--- config.mk ---
export PLATFORM = ihp-sg13g2
export DESIGN_NAME = instr_encoder_loader
export DESIGN_NICKNAME = d
export VERILOG_FILES = /design/src/rtl/mips_ctrl_pkg.sv /design/src/rtl/instr_pack.sv /design/src/rtl/instr_encoder_loader.sv
export SDC_FILE = /design/constraint.sdc
export NUM_CORES = 1
export LEC_CHECK = 0
export ABC_CLOCK_PERIOD_IN_PS = 2190
export BUFFER_PORTS_ARGS = -buffer_cell sg13g2_buf_2
export CAP_MARGIN = 20
export CORE_MARGIN = 35
export CORE_UTILIZATION = 56
export CTS_CLUSTER_SIZE = 4
export DETAILED_ROUTE_END_ITERATION = 6
export GPL_TIMING_DRIVEN = 0
export PLACE_DENSITY = 0.87
export SYNTH_ARGS = -nofsm -noshare
export SYNTH_HDL_FRONTEND = slang
export SYNTH_SLANG_ARGS = --single-unit
--- constraint.sdc ---
create_clock -name clk -period 2.19 [get_ports clk]
set_input_delay 0.3285 -clock clk [delete_from_list [all_inputs] [get_ports clk]]
set_output_delay 0.3285 -clock clk [all_outputs]
set_load 0.02 [all_outputs]
--- src/rtl/mips_ctrl_pkg.sv ---
// Opcode/control constants shared by the instruction loader and the core's control decoder,
// so the producer and consumer of the opcode interface always agree.
package mips_ctrl_pkg;

    localparam logic [5:0] OP_RTYPE = 6'b000000;
    localparam logic [5:0] OP_LW    = 6'b100011;
    localparam logic [5:0] OP_SW    = 6'b101011;
    localparam logic [5:0] OP_BEQ   = 6'b000100;

    typedef enum logic [1:0] {
        CLS_R   = 2'b00,
        CLS_LW  = 2'b01,
        CLS_SW  = 2'b10,
        CLS_BEQ = 2'b11
    } cls_t;

    typedef enum logic [1:0] {
        ST_IDLE  = 2'b00,
        ST_WRITE = 2'b01,
        ST_DONE  = 2'b10,
        ST_FULL  = 2'b11
    } state_t;

    typedef struct packed {
        cls_t        cls;
        logic [4:0]  rs;
        logic [4:0]  rt;
        logic [4:0]  rd;
        logic [5:0]  funct;
        logic [15:0] imm;
    } fields_t;

endpackage

--- src/rtl/instr_pack.sv ---
// Combinational packer: instruction class plus operand fields -> 32-bit MIPS word.
// Fields that a class does not use (rd/funct for I-type, imm for R-type) are ignored.
module instr_pack
    import mips_ctrl_pkg::*;
(
    input  fields_t     f,
    output logic [31:0] word
);

    always_comb begin
        word = '0;
        case (f.cls)
            CLS_R:   word = {OP_RTYPE, f.rs, f.rt, f.rd, 5'b00000, f.funct};
            CLS_LW:  word = {OP_LW,  f.rs, f.rt, f.imm};
            CLS_SW:  word = {OP_SW,  f.rs, f.rt, f.imm};
            CLS_BEQ: word = {OP_BEQ, f.rs, f.rt, f.imm};
            default: word = '0;
        endcase
    end

endmodule

--- src/rtl/instr_encoder_loader.sv ---
// Program loader: accepts one decoded instruction bundle at a time, encodes it and writes it
// into instruction memory at a running address. Define CHECKSUM_EN to add the csum output.
//
// Handshake: a bundle transfers on a rising edge where in_valid && in_ready; in_ready is high
// only in IDLE outside reset/clear, and in_valid while in_ready=0 is ignored (fields may change).
module instr_encoder_loader
    import mips_ctrl_pkg::*;
#(
    parameter int ADDR_W = 6
) (
    input  logic              clk,
    input  logic              reset,
    input  logic              clear,
    input  logic              in_valid,
    output logic              in_ready,
    input  logic              in_last,
    input  logic [1:0]        in_class,
    input  logic [4:0]        in_rs,
    input  logic [4:0]        in_rt,
    input  logic [4:0]        in_rd,
    input  logic [5:0]        in_funct,
    input  logic [15:0]       in_imm,
    output logic              imem_we,
    output logic [ADDR_W-1:0] imem_addr,
    output logic [31:0]       imem_wdata,
    output logic              done,
    output logic              full,
    output logic [ADDR_W:0]   count,
`ifdef CHECKSUM_EN
    output logic [31:0]       csum,
`endif
    output logic              err,
    output logic [1:0]        dbg_state
);

    localparam logic [ADDR_W-1:0] LAST_ADDR = '1;

    state_t            state, state_next;
    fields_t           hold;
    logic              hold_last;
    logic [ADDR_W-1:0] addr;
    logic              xfer;
    fields_t           in_f;

    assign in_f = '{cls: cls_t'(in_class), rs: in_rs, rt: in_rt, rd: in_rd,
                    funct: in_funct, imm: in_imm};

    instr_pack u_pack (
        .f    (hold),
        .word (imem_wdata)
    );

    // reset/clear during WRITE suppresses the strobe so the pending bundle is dropped
    assign in_ready  = (state == ST_IDLE)  && !reset && !clear;
    assign imem_we   = (state == ST_WRITE) && !reset && !clear;
    assign xfer      = in_valid && in_ready;
    assign imem_addr = addr;
    assign done      = (state == ST_DONE);
    assign full      = (state == ST_FULL);
    assign dbg_state = state;

    always_comb begin
        state_next = state;
        case (state)
            ST_IDLE:  if (xfer) state_next = ST_WRITE;
            ST_WRITE: begin
                if (hold_last)
                    state_next = ST_DONE;
                else if (addr == LAST_ADDR)
                    state_next = ST_FULL;
                else
                    state_next = ST_IDLE;
            end
            default:  state_next = state;
        endcase
    end

    always_ff @(posedge clk) begin
        if (reset || clear) begin
            state     <= ST_IDLE;
            hold      <= '0;
            hold_last <= 1'b0;
            addr      <= '0;
            count     <= '0;
            err       <= 1'b0;
        end else begin
            state <= state_next;
            if (xfer) begin
                hold      <= in_f;
                hold_last <= in_last;
            end
            // the top address is the final slot; it never wraps back to 0
            if (imem_we) begin
                count <= count + (ADDR_W+1)'(1);
                if (addr != LAST_ADDR)
                    addr <= addr + ADDR_W'(1);
            end
            // err: a bundle was offered after the program had already ended (DONE or FULL)
            if (in_valid && (state == ST_DONE || state == ST_FULL))
                err <= 1'b1;
        end
    end

`ifdef CHECKSUM_EN
    always_ff @(posedge clk) begin
        if (reset || clear)
            csum <= '0;
        else if (imem_we)
            csum <= csum ^ imem_wdata;
    end
`endif

endmodule

==> results.ini, run 1 <==
[run_status]
status = complete, no violations

[critical_path]
crit_path_end_kind = primary output
critPathKind = flip-flop to primary output
worstPathRequired_ns = 1.86
r2r_start = dbg_state[1]
startpoint = hold[38]
cp.arrival_ns = 1.57
worstPathMaxFanout = 8
worstSetupStartpointType = flip-flop

[clock_tree]
postCtsSetupRepairBufs = 0
clock-root-buffer = buf_4
ctsLongestPathBuffers = 2
cts_hold_buf = 0
clkSinkCount = 56
tritoncts = done
ctsResizeCount = 0
htreeDepth = 3
clock_latency_ns = 0.24
cts_buffers = 9
clk_pin_slew_ns = 0.05

[global_routing]
gr-total-overflow = 0
grt_pass1_wl_um = 19100
antenna_found_initial = 0
grt_pass1_vias = 2598
grt_usage = 0.0654
grt_max_degree = 9

[floorplanning]
taps = 0
core_um2 = 8580
io_pins = 96
die_width_um = 165
rows = 24
die_h_um = 165
start_util = 0.589
dieArea_um2 = 27200

[placed_design]
dp_hpwl_um = 11100
io_buffers = 93
gp_congestion = 0.533

[synth]
synth_cell_type_count = 27
synth_comb_area_leader = simple AND/OR/NAND/NOR gates
synth_xor_area_frac = 0.00862
syn_area_um2 = 5050
synth.yosys.seq_area_share = 0.543
ys_warn_count = 1
synth_compound_area_frac = 0.0984
synth_cells = 307
yosysTopAreaCell = dfrbpq_1
syn_avg_cell_area_um2 = 16.4
synth_top_area_frac = 0.543
yosys.area_share.simple = 0.230
synth_flop_cell = dfrbpq_1
ys_seq_elements = 56
synth_common_cells = dfrbpq_1 (56), nand2_1 (46), o21ai_1 (44), nand3_1 (41), buf_1 (34)
synth_most_common_cell = dfrbpq_1
synthTopCellsByArea = dfrbpq_1 (54%), o21ai_1 (7.9%), nand3_1 (7.4%)
synth_mux_area_frac = 0.0575

[finish]
area_growth_pct = 30.2
drive_gt1_frac = 0.221
seq_area_um2 = 2740
multi_input_area_um2 = 1990
fin_util = 0.766
fin_nets = 531
diodes = 0
nFillCells = 402

[route]
wl_per_cell_um = 27.5
via_count = 2659
ant_nets = 0
dr.pass1.iters = 4
drt_wl_total_um = 13300
vias_per_cell = 5.48
drt-initial-drc-count = 217
drc_errors = 0

[pwr]
ir_drop_mv = 3.14
p_per_area_nw_per_um2 = 296
cellLeakagePower_nw = 156

[min_path]
min-delay-path-class = input pin to flip-flop
hp-start = in_imm[1]

[sta]
tightest_slew_ns = 0.438
fin_crit_ns = 1.90
whs_ns = 0.247
drv_fanout = 0
fmax_mhz = 526
slew_viol_final = 0
setup_violations = 0
hold_viol = 0
maxSlewHeadroom = 0.825
clock_skew_ns = 0.00334
finalCritPeriodShare = 0.868
tns_ns = 0
rsz0062_at_grt = no

[job]
max_cap_violations = 0

## cells by family after synthesis
family,after synthesis
compound gates,54
xor+xnor,3
simple gates,135
flops,56
other cells,2
mux,16
buf+inv,41
## layout make-up
cell class | instances | share of cell area
Tie cell | 57 | 0.0629
Inverter | 3 | 0.00248
Buffer | 38 | 0.0430
Clock buffer | 9 | 0.0199
Sequential cell | 56 | 0.417
Multi-Input combinational cell | 208 | 0.303
Timing Repair Buffer | 114 | 0.151
## per-layer routing
layer | GRT usage | vias up | wire length (µm)
Metal3 | 0.0942 | 64 | 5650
Metal5 | 0 | - | 0
Metal2 | 0.176 | 1211 | 7370
Metal1 | - | 1384 | -
Metal4 | 0 | 0 | 315
## flip-flops by register name, indices dropped and copies added, names as in the netlist
| name | cells |
|---|---|
| hold_last | 1 |
| err | 1 |
| hold | 39 |
| dbg_state | 2 |
| imem_addr | 6 |
| count | 7 |
## metrics by stage
step | setup slack, ns | power [mW] | cells | cell area [µm²]
after floorplan | 0.945 | 1.53 | 362 | 5450
after global placement | 0.666 | 1.59 | 455 | 6290
after detailed placement | 0.544 | 1.61 | 476 | 6440
after CTS | 0.276 | 1.95 | 485 | 6580
after global routing | 0.159 | 2.01 | 485 | 6580
final | 0.290 | 1.95 | 485 | 6580
## worst max-delay path: stages (launching register included)
cell and delay, ns:
dfrbpq_1 0.23, nor2_1 0.37, buf_1 0.20, buf_1 0.23
mux2_1 0.21, buf_2 0.10
## report_power, final
part | internal (mW) | switching, mW | total [mW]
clock network | 0.152 | 0.208 | 0.360
logic | 0.0665 | 0.100 | 0.167
registers | 1.41 | 0.00995 | 1.42
## cell usage in the layout (no fill, tap or decap), drive strengths merged, types with 3 or more instances in the layout
cell | synthesis | routed
buf | 38 | 161
dfrbpq | 56 | 56
tiehi | 1 | 56
nand2 | 46 | 46
o21ai | 44 | 44
nand3 | 41 | 41
mux2 | 16 | 16
nor2 | 13 | 13
and2 | 9 | 9
nor2b | 8 | 8
a21oi | 7 | 7
nor3 | 4 | 4
inv | 3 | 3
nand4 | 3 | 3
nor4 | 3 | 3
## final timing paths
kind | slack, ns | cells past startpoint | endpoint
min reg2reg | 0.29 | 2 | err
min | 0.25 | 3 | hold[1]
max | 0.29 | 5 | imem_wdata[15]
max reg2reg | 0.59 | 8 | hold_last
Note: power is estimated with default switching activity, not from simulation.
==> inputs of run 2 (changes only) <==
--- a/config.mk
+++ b/config.mk
@@ -8,12 +8,15 @@
 export ABC_CLOCK_PERIOD_IN_PS = 2190
 export BUFFER_PORTS_ARGS = -buffer_cell sg13g2_buf_2
 export CAP_MARGIN = 20
-export CORE_MARGIN = 35
-export CORE_UTILIZATION = 56
+export CELL_PAD_IN_SITES_DETAIL_PLACEMENT = 1
+export CELL_PAD_IN_SITES_GLOBAL_PLACEMENT = 1
+export CORE_MARGIN = 20
+export CORE_UTILIZATION = 43
 export CTS_CLUSTER_SIZE = 4
 export DETAILED_ROUTE_END_ITERATION = 6
+export GPL_ROUTABILITY_DRIVEN = 0
 export GPL_TIMING_DRIVEN = 0
-export PLACE_DENSITY = 0.87
+export PLACE_DENSITY_LB_ADDON = 0.1
 export SYNTH_ARGS = -nofsm -noshare
 export SYNTH_HDL_FRONTEND = slang
 export SYNTH_SLANG_ARGS = --single-unit
==> run 2 against run 1 <==
Worst setup slack gained 0.0066 ns; register-to-register slack is essentially flat; combinational power is essentially flat; sequential power is essentially flat; cell area is the same; wire length shrank 2.6%; first-iteration DRC count shrank 56%; flip-flop and latch count is the same; critical endpoint is now imem_wdata[14]; largest cell class unchanged.
==> results.ini, run 2 (synthesis results as in run 1) <==
[route]
drc_errors = 0
ant_nets = 0
wl_per_cell_um = 26.8
drt_wl_total_um = 13000
dr.pass1.iters = 4
via_count = 2553
drt-initial-drc-count = 96
vias_per_cell = 5.26

[sta]
hold_viol = 0
rsz0062_at_grt = no
slew_viol_final = 0
tightest_slew_ns = 0.411
fin_crit_ns = 1.89
fmax_mhz = 528
tns_ns = 0
setup_violations = 0
maxSlewHeadroom = 0.836
drv_fanout = 0
clock_skew_ns = 0.00353
finalCritPeriodShare = 0.865

[clock_tree]
cts_buffers = 9
htreeDepth = 3
ctsResizeCount = 0
clkSinkCount = 56
cts_hold_buf = 0
clock-root-buffer = buf_4
clock_latency_ns = 0.23
clk_pin_slew_ns = 0.05
tritoncts = done
postCtsSetupRepairBufs = 0
ctsLongestPathBuffers = 2

[pwr]
p_per_area_nw_per_um2 = 297
ir_drop_mv = 3.35
cellLeakagePower_nw = 256

[floorplanning]
taps = 0
rows = 27
core_um2 = 11000
start_util = 0.458
die_h_um = 148
io_pins = 96
die_width_um = 148
dieArea_um2 = 22000

[min_path]
min-delay-path-class = input pin to flip-flop

[placed_design]
dp_cells = 476
dp_hpwl_um = 10600
io_buffers = 93

[finish]
largest_reg_flops = 39
drive_gt1_frac = 0.221
regMostFlops = hold
instances_no_fill = 485
area_growth_pct = 30.2
layout_common_cells = buf_2 (97), dfrbpq_1 (56), tiehi (56)
mostFrequentLayoutCell = buf_2
diodes = 0
fin_nets = 531

[critical_path]
cp.arrival_ns = 1.57
worstSetupStartpointType = flip-flop
worstPathMaxFanout = 8
critPathKind = flip-flop to primary output
crit_path_end_kind = primary output
worstPathRequired_ns = 1.86

[global_routing]
grt_usage = 0.0802
grt_pass1_wl_um = 19400
gr-total-overflow = 0
grt_pass1_vias = 2736
grt_max_degree = 9
antenna_found_initial = 0

[run_status]
status = complete, no violations

[job]
max_cap_violations = 0

==> run 2: per-layer routing <==
metal | wire length (µm) | GRT usage
Metal2 | 7060 | 0.209
Metal3 | 5700 | 0.122
Metal4 | 231 | 0
Metal5 | 0 | 0
==> run 2: where the power goes <==
part           switching, mW  total, mW  internal [mW]
Clock                  0.215      0.367          0.152
Combinational          0.101      0.168         0.0664
Sequential           0.00997       1.42           1.41
==> run 2: final timing paths <==
path                                       end    startpoint  cells after the start  slack, ns
worst max-delay path            imem_wdata[14]      hold[38]                      5       0.30
worst min-delay path                   hold[2]     in_imm[2]                      3       0.25
worst max register to register        hold[10]  dbg_state[1]                      8       0.58
worst min register to register             err           err                      2       0.29
==> run 2: area by class of cell <==
| cell class | count | area, µm² |
|---|---|---|
| Clock buffer | 9 | 131 |
| Buffer | 38 | 283 |
| Inverter | 3 | 16.3 |
| Multi-Input combinational cell | 208 | 1990 |
| Fill cell | 791 | 4450 |
| Tie cell | 57 | 414 |
| Sequential cell | 56 | 2740 |
| Timing Repair Buffer | 114 | 996 |
==> run 2: stage by stage <==
step / total power [mW] / cell area (µm²) / worst slack [ns] / util / hold WS, ns
3_3_place_gp: 1.59 / 6290 / 0.619 / 0.571 / 0.275
5_1_grt: 2.02 / 6580 / 0.176 / 0.597 / 0.227
6_report: 1.96 / 6580 / 0.296 / 0.597 / 0.253
2_1_floorplan: 1.53 / 5450 / 0.945 / - / 0.270
3_5_place_dp: 1.61 / 6440 / 0.539 / 0.585 / 0.279
4_1_cts: 1.97 / 6580 / 0.265 / 0.597 / 0.240
==> run 2: worst max-delay path, stage by stage, from the launching register on <==
cell	delay [ns]
dfrbpq_1	0.23
nor2_1	0.35
buf_1	0.21
buf_1	0.23
mux2_1	0.22
buf_2	0.10
==> inputs of run 3 (changes only) <==
--- a/config.mk
+++ b/config.mk
@@ -5,13 +5,13 @@
 export SDC_FILE = /design/constraint.sdc
 export NUM_CORES = 1
 export LEC_CHECK = 0
-export ABC_CLOCK_PERIOD_IN_PS = 2190
+export ABC_CLOCK_PERIOD_IN_PS = 2000
 export BUFFER_PORTS_ARGS = -buffer_cell sg13g2_buf_2
 export CAP_MARGIN = 20
 export CELL_PAD_IN_SITES_DETAIL_PLACEMENT = 1
 export CELL_PAD_IN_SITES_GLOBAL_PLACEMENT = 1
 export CORE_MARGIN = 20
-export CORE_UTILIZATION = 43
+export CORE_UTILIZATION = 40
 export CTS_CLUSTER_SIZE = 4
 export DETAILED_ROUTE_END_ITERATION = 6
 export GPL_ROUTABILITY_DRIVEN = 0
==> constraint.sdc (replaced) <==
create_clock -name clk -period 2 [get_ports clk]
set_input_delay 0.3 -clock clk [delete_from_list [all_inputs] [get_ports clk]]
set_output_delay 0.3 -clock clk [all_outputs]
set_load 0.02 [all_outputs]
==> run 3 against run 2 <==
Worst setup slack worse by 0.14 ns; via count is 1.1% higher; utilization is 6.0 points lower; largest cell class unchanged; highest routed layer unchanged.
==> results.ini, run 3 (synthesis results as in run 1) <==
[run_status]
status = complete, no violations

[floorplanning]
die_width_um = 152
rows = 29
die_h_um = 152
core_um2 = 12300
dieArea_um2 = 23200
start_util = 0.412
taps = 0
io_pins = 96

[global_routing]
grt_pass1_wl_um = 19300
antenna_found_initial = 0
grt_usage = 0.0745
gr-total-overflow = 0
grt_max_degree = 9
grt_pass1_vias = 2707

[route]
drt_wl_total_um = 12800
dr_wl_metal3_um = 5550
wl_per_cell_um = 26.5
vias_per_cell = 5.32
wl_metal4_um = 98
metal2Wirelength_um = 7200
dr.pass1.iters = 4
via_count = 2582
drc_errors = 0
ant_nets = 0
drt-initial-drc-count = 105

[min_path]
min-delay-path-class = input pin to flip-flop
whs_endpoint = hold[1]
hp-start = in_imm[1]
hold_path_depth = 3

[finish]
multi_input_area_um2 = 1990
instances_no_fill = 485
nFillCells = 882
fin_nets = 531
seq_area_um2 = 2740
mostFrequentLayoutCell = buf_2
diodes = 0
drive_gt1_frac = 0.221
layout_common_cells = buf_2 (97), dfrbpq_1 (56), tiehi (56)
area_growth_pct = 30.2
largest_reg_flops = 39
regMostFlops = hold

[clock_tree]
ctsLongestPathBuffers = 2
clkSinkCount = 56
clock-root-buffer = buf_4
postCtsSetupRepairBufs = 0
ctsResizeCount = 0
cts_buffers = 9
tritoncts = done
clock_latency_ns = 0.24
cts_hold_buf = 0
clk_pin_slew_ns = 0.05
htreeDepth = 3

[critical_path]
critPathKind = flip-flop to primary output
worstPathMaxFanout = 8
cp.arrival_ns = 1.55
rr_worst_depth = 8
crit_path_end_kind = primary output
r2r_start = dbg_state[1]
worstSetupStartpointType = flip-flop
worstPathRequired_ns = 1.70
rrSetupSlack_ns = 0.43
reg2reg_to = hold[18]

[sta]
whs_ns = 0.222
rsz0062_at_grt = no
drv_fanout = 0
fmax_mhz = 542
clock_skew_ns = 0.00664
finalCritPeriodShare = 0.923
hold_viol = 0
tns_ns = 0
fin_crit_ns = 1.85
tightest_slew_ns = 0.407
setup_violations = 0
maxSlewHeadroom = 0.838
slew_viol_final = 0

[pwr]
p_per_area_nw_per_um2 = 327
power_mw = 2.15
cellLeakagePower_nw = 334
ir_drop_mv = 6.17

[placed_design]
dp_cells = 476
io_buffers = 93
dp_hpwl_um = 10400

[job]
max_cap_violations = 0

==> run 3: cell counts in the layout (fill, tap and decap cells not counted) <==
No cell type changed its count.
==> run 3: cell type report <==
class | instances | share of cell area
Tie cell | 57 | 0.0629
Timing Repair Buffer | 114 | 0.151
Inverter | 3 | 0.00248
Sequential cell | 56 | 0.417
Multi-Input combinational cell | 208 | 0.303
Buffer | 38 | 0.0430
Clock buffer | 9 | 0.0199
==> run 3: worst max-delay path by stage <==
stage / start / to / slack (ns) / cells after the start
4_1_cts: hold[38] / imem_wdata[15] / 0.11 / 5
5_1_grt: hold[38] / imem_wdata[13] / 0.01 / 5
6_report: hold[38] / imem_wdata[14] / 0.15 / 5
3_5_place_dp: hold[38] / imem_wdata[15] / 0.38 / 5
3_3_place_gp: hold[38] / imem_wdata[12] / 0.47 / 4
2_1_floorplan: hold[38] / imem_wdata[11] / 0.78 / 3
==> run 3: layer usage <==
metal / vias to the layer above / global-route usage / part of all wire
Metal4: 0 / 0 / 0.0076
Metal3: 28 / 0.114 / 0.43
Metal1: 1386 / - / -
Metal2: 1168 / 0.193 / 0.56
Metal5: - / 0 / 0
==> run 3: critical path, cell delays in order (launching register included) <==
cell and delay, ns:
dfrbpq_1 0.23, nor2_1 0.34, buf_1 0.19, buf_1 0.24, mux2_1 0.21, buf_2 0.10
==> run 3: power breakdown <==
part / internal, mW / switching [mW]
Sequential: 1.54 / 0.0107
Combinational: 0.0729 / 0.110
Clock: 0.167 / 0.243
==> run 3: through the flow <==
| step | instance area (µm²) | utilization | setup WS [ns] |
|---|---|---|---|
| after global placement | 6290 | 0.513 | 0.472 |
| final | 6580 | 0.536 | 0.154 |
| after CTS | 6580 | 0.536 | 0.106 |
| after floorplan | 5450 | - | 0.784 |
| after global routing | 6580 | 0.536 | 0.0113 |
| after detailed placement | 6440 | 0.526 | 0.375 |
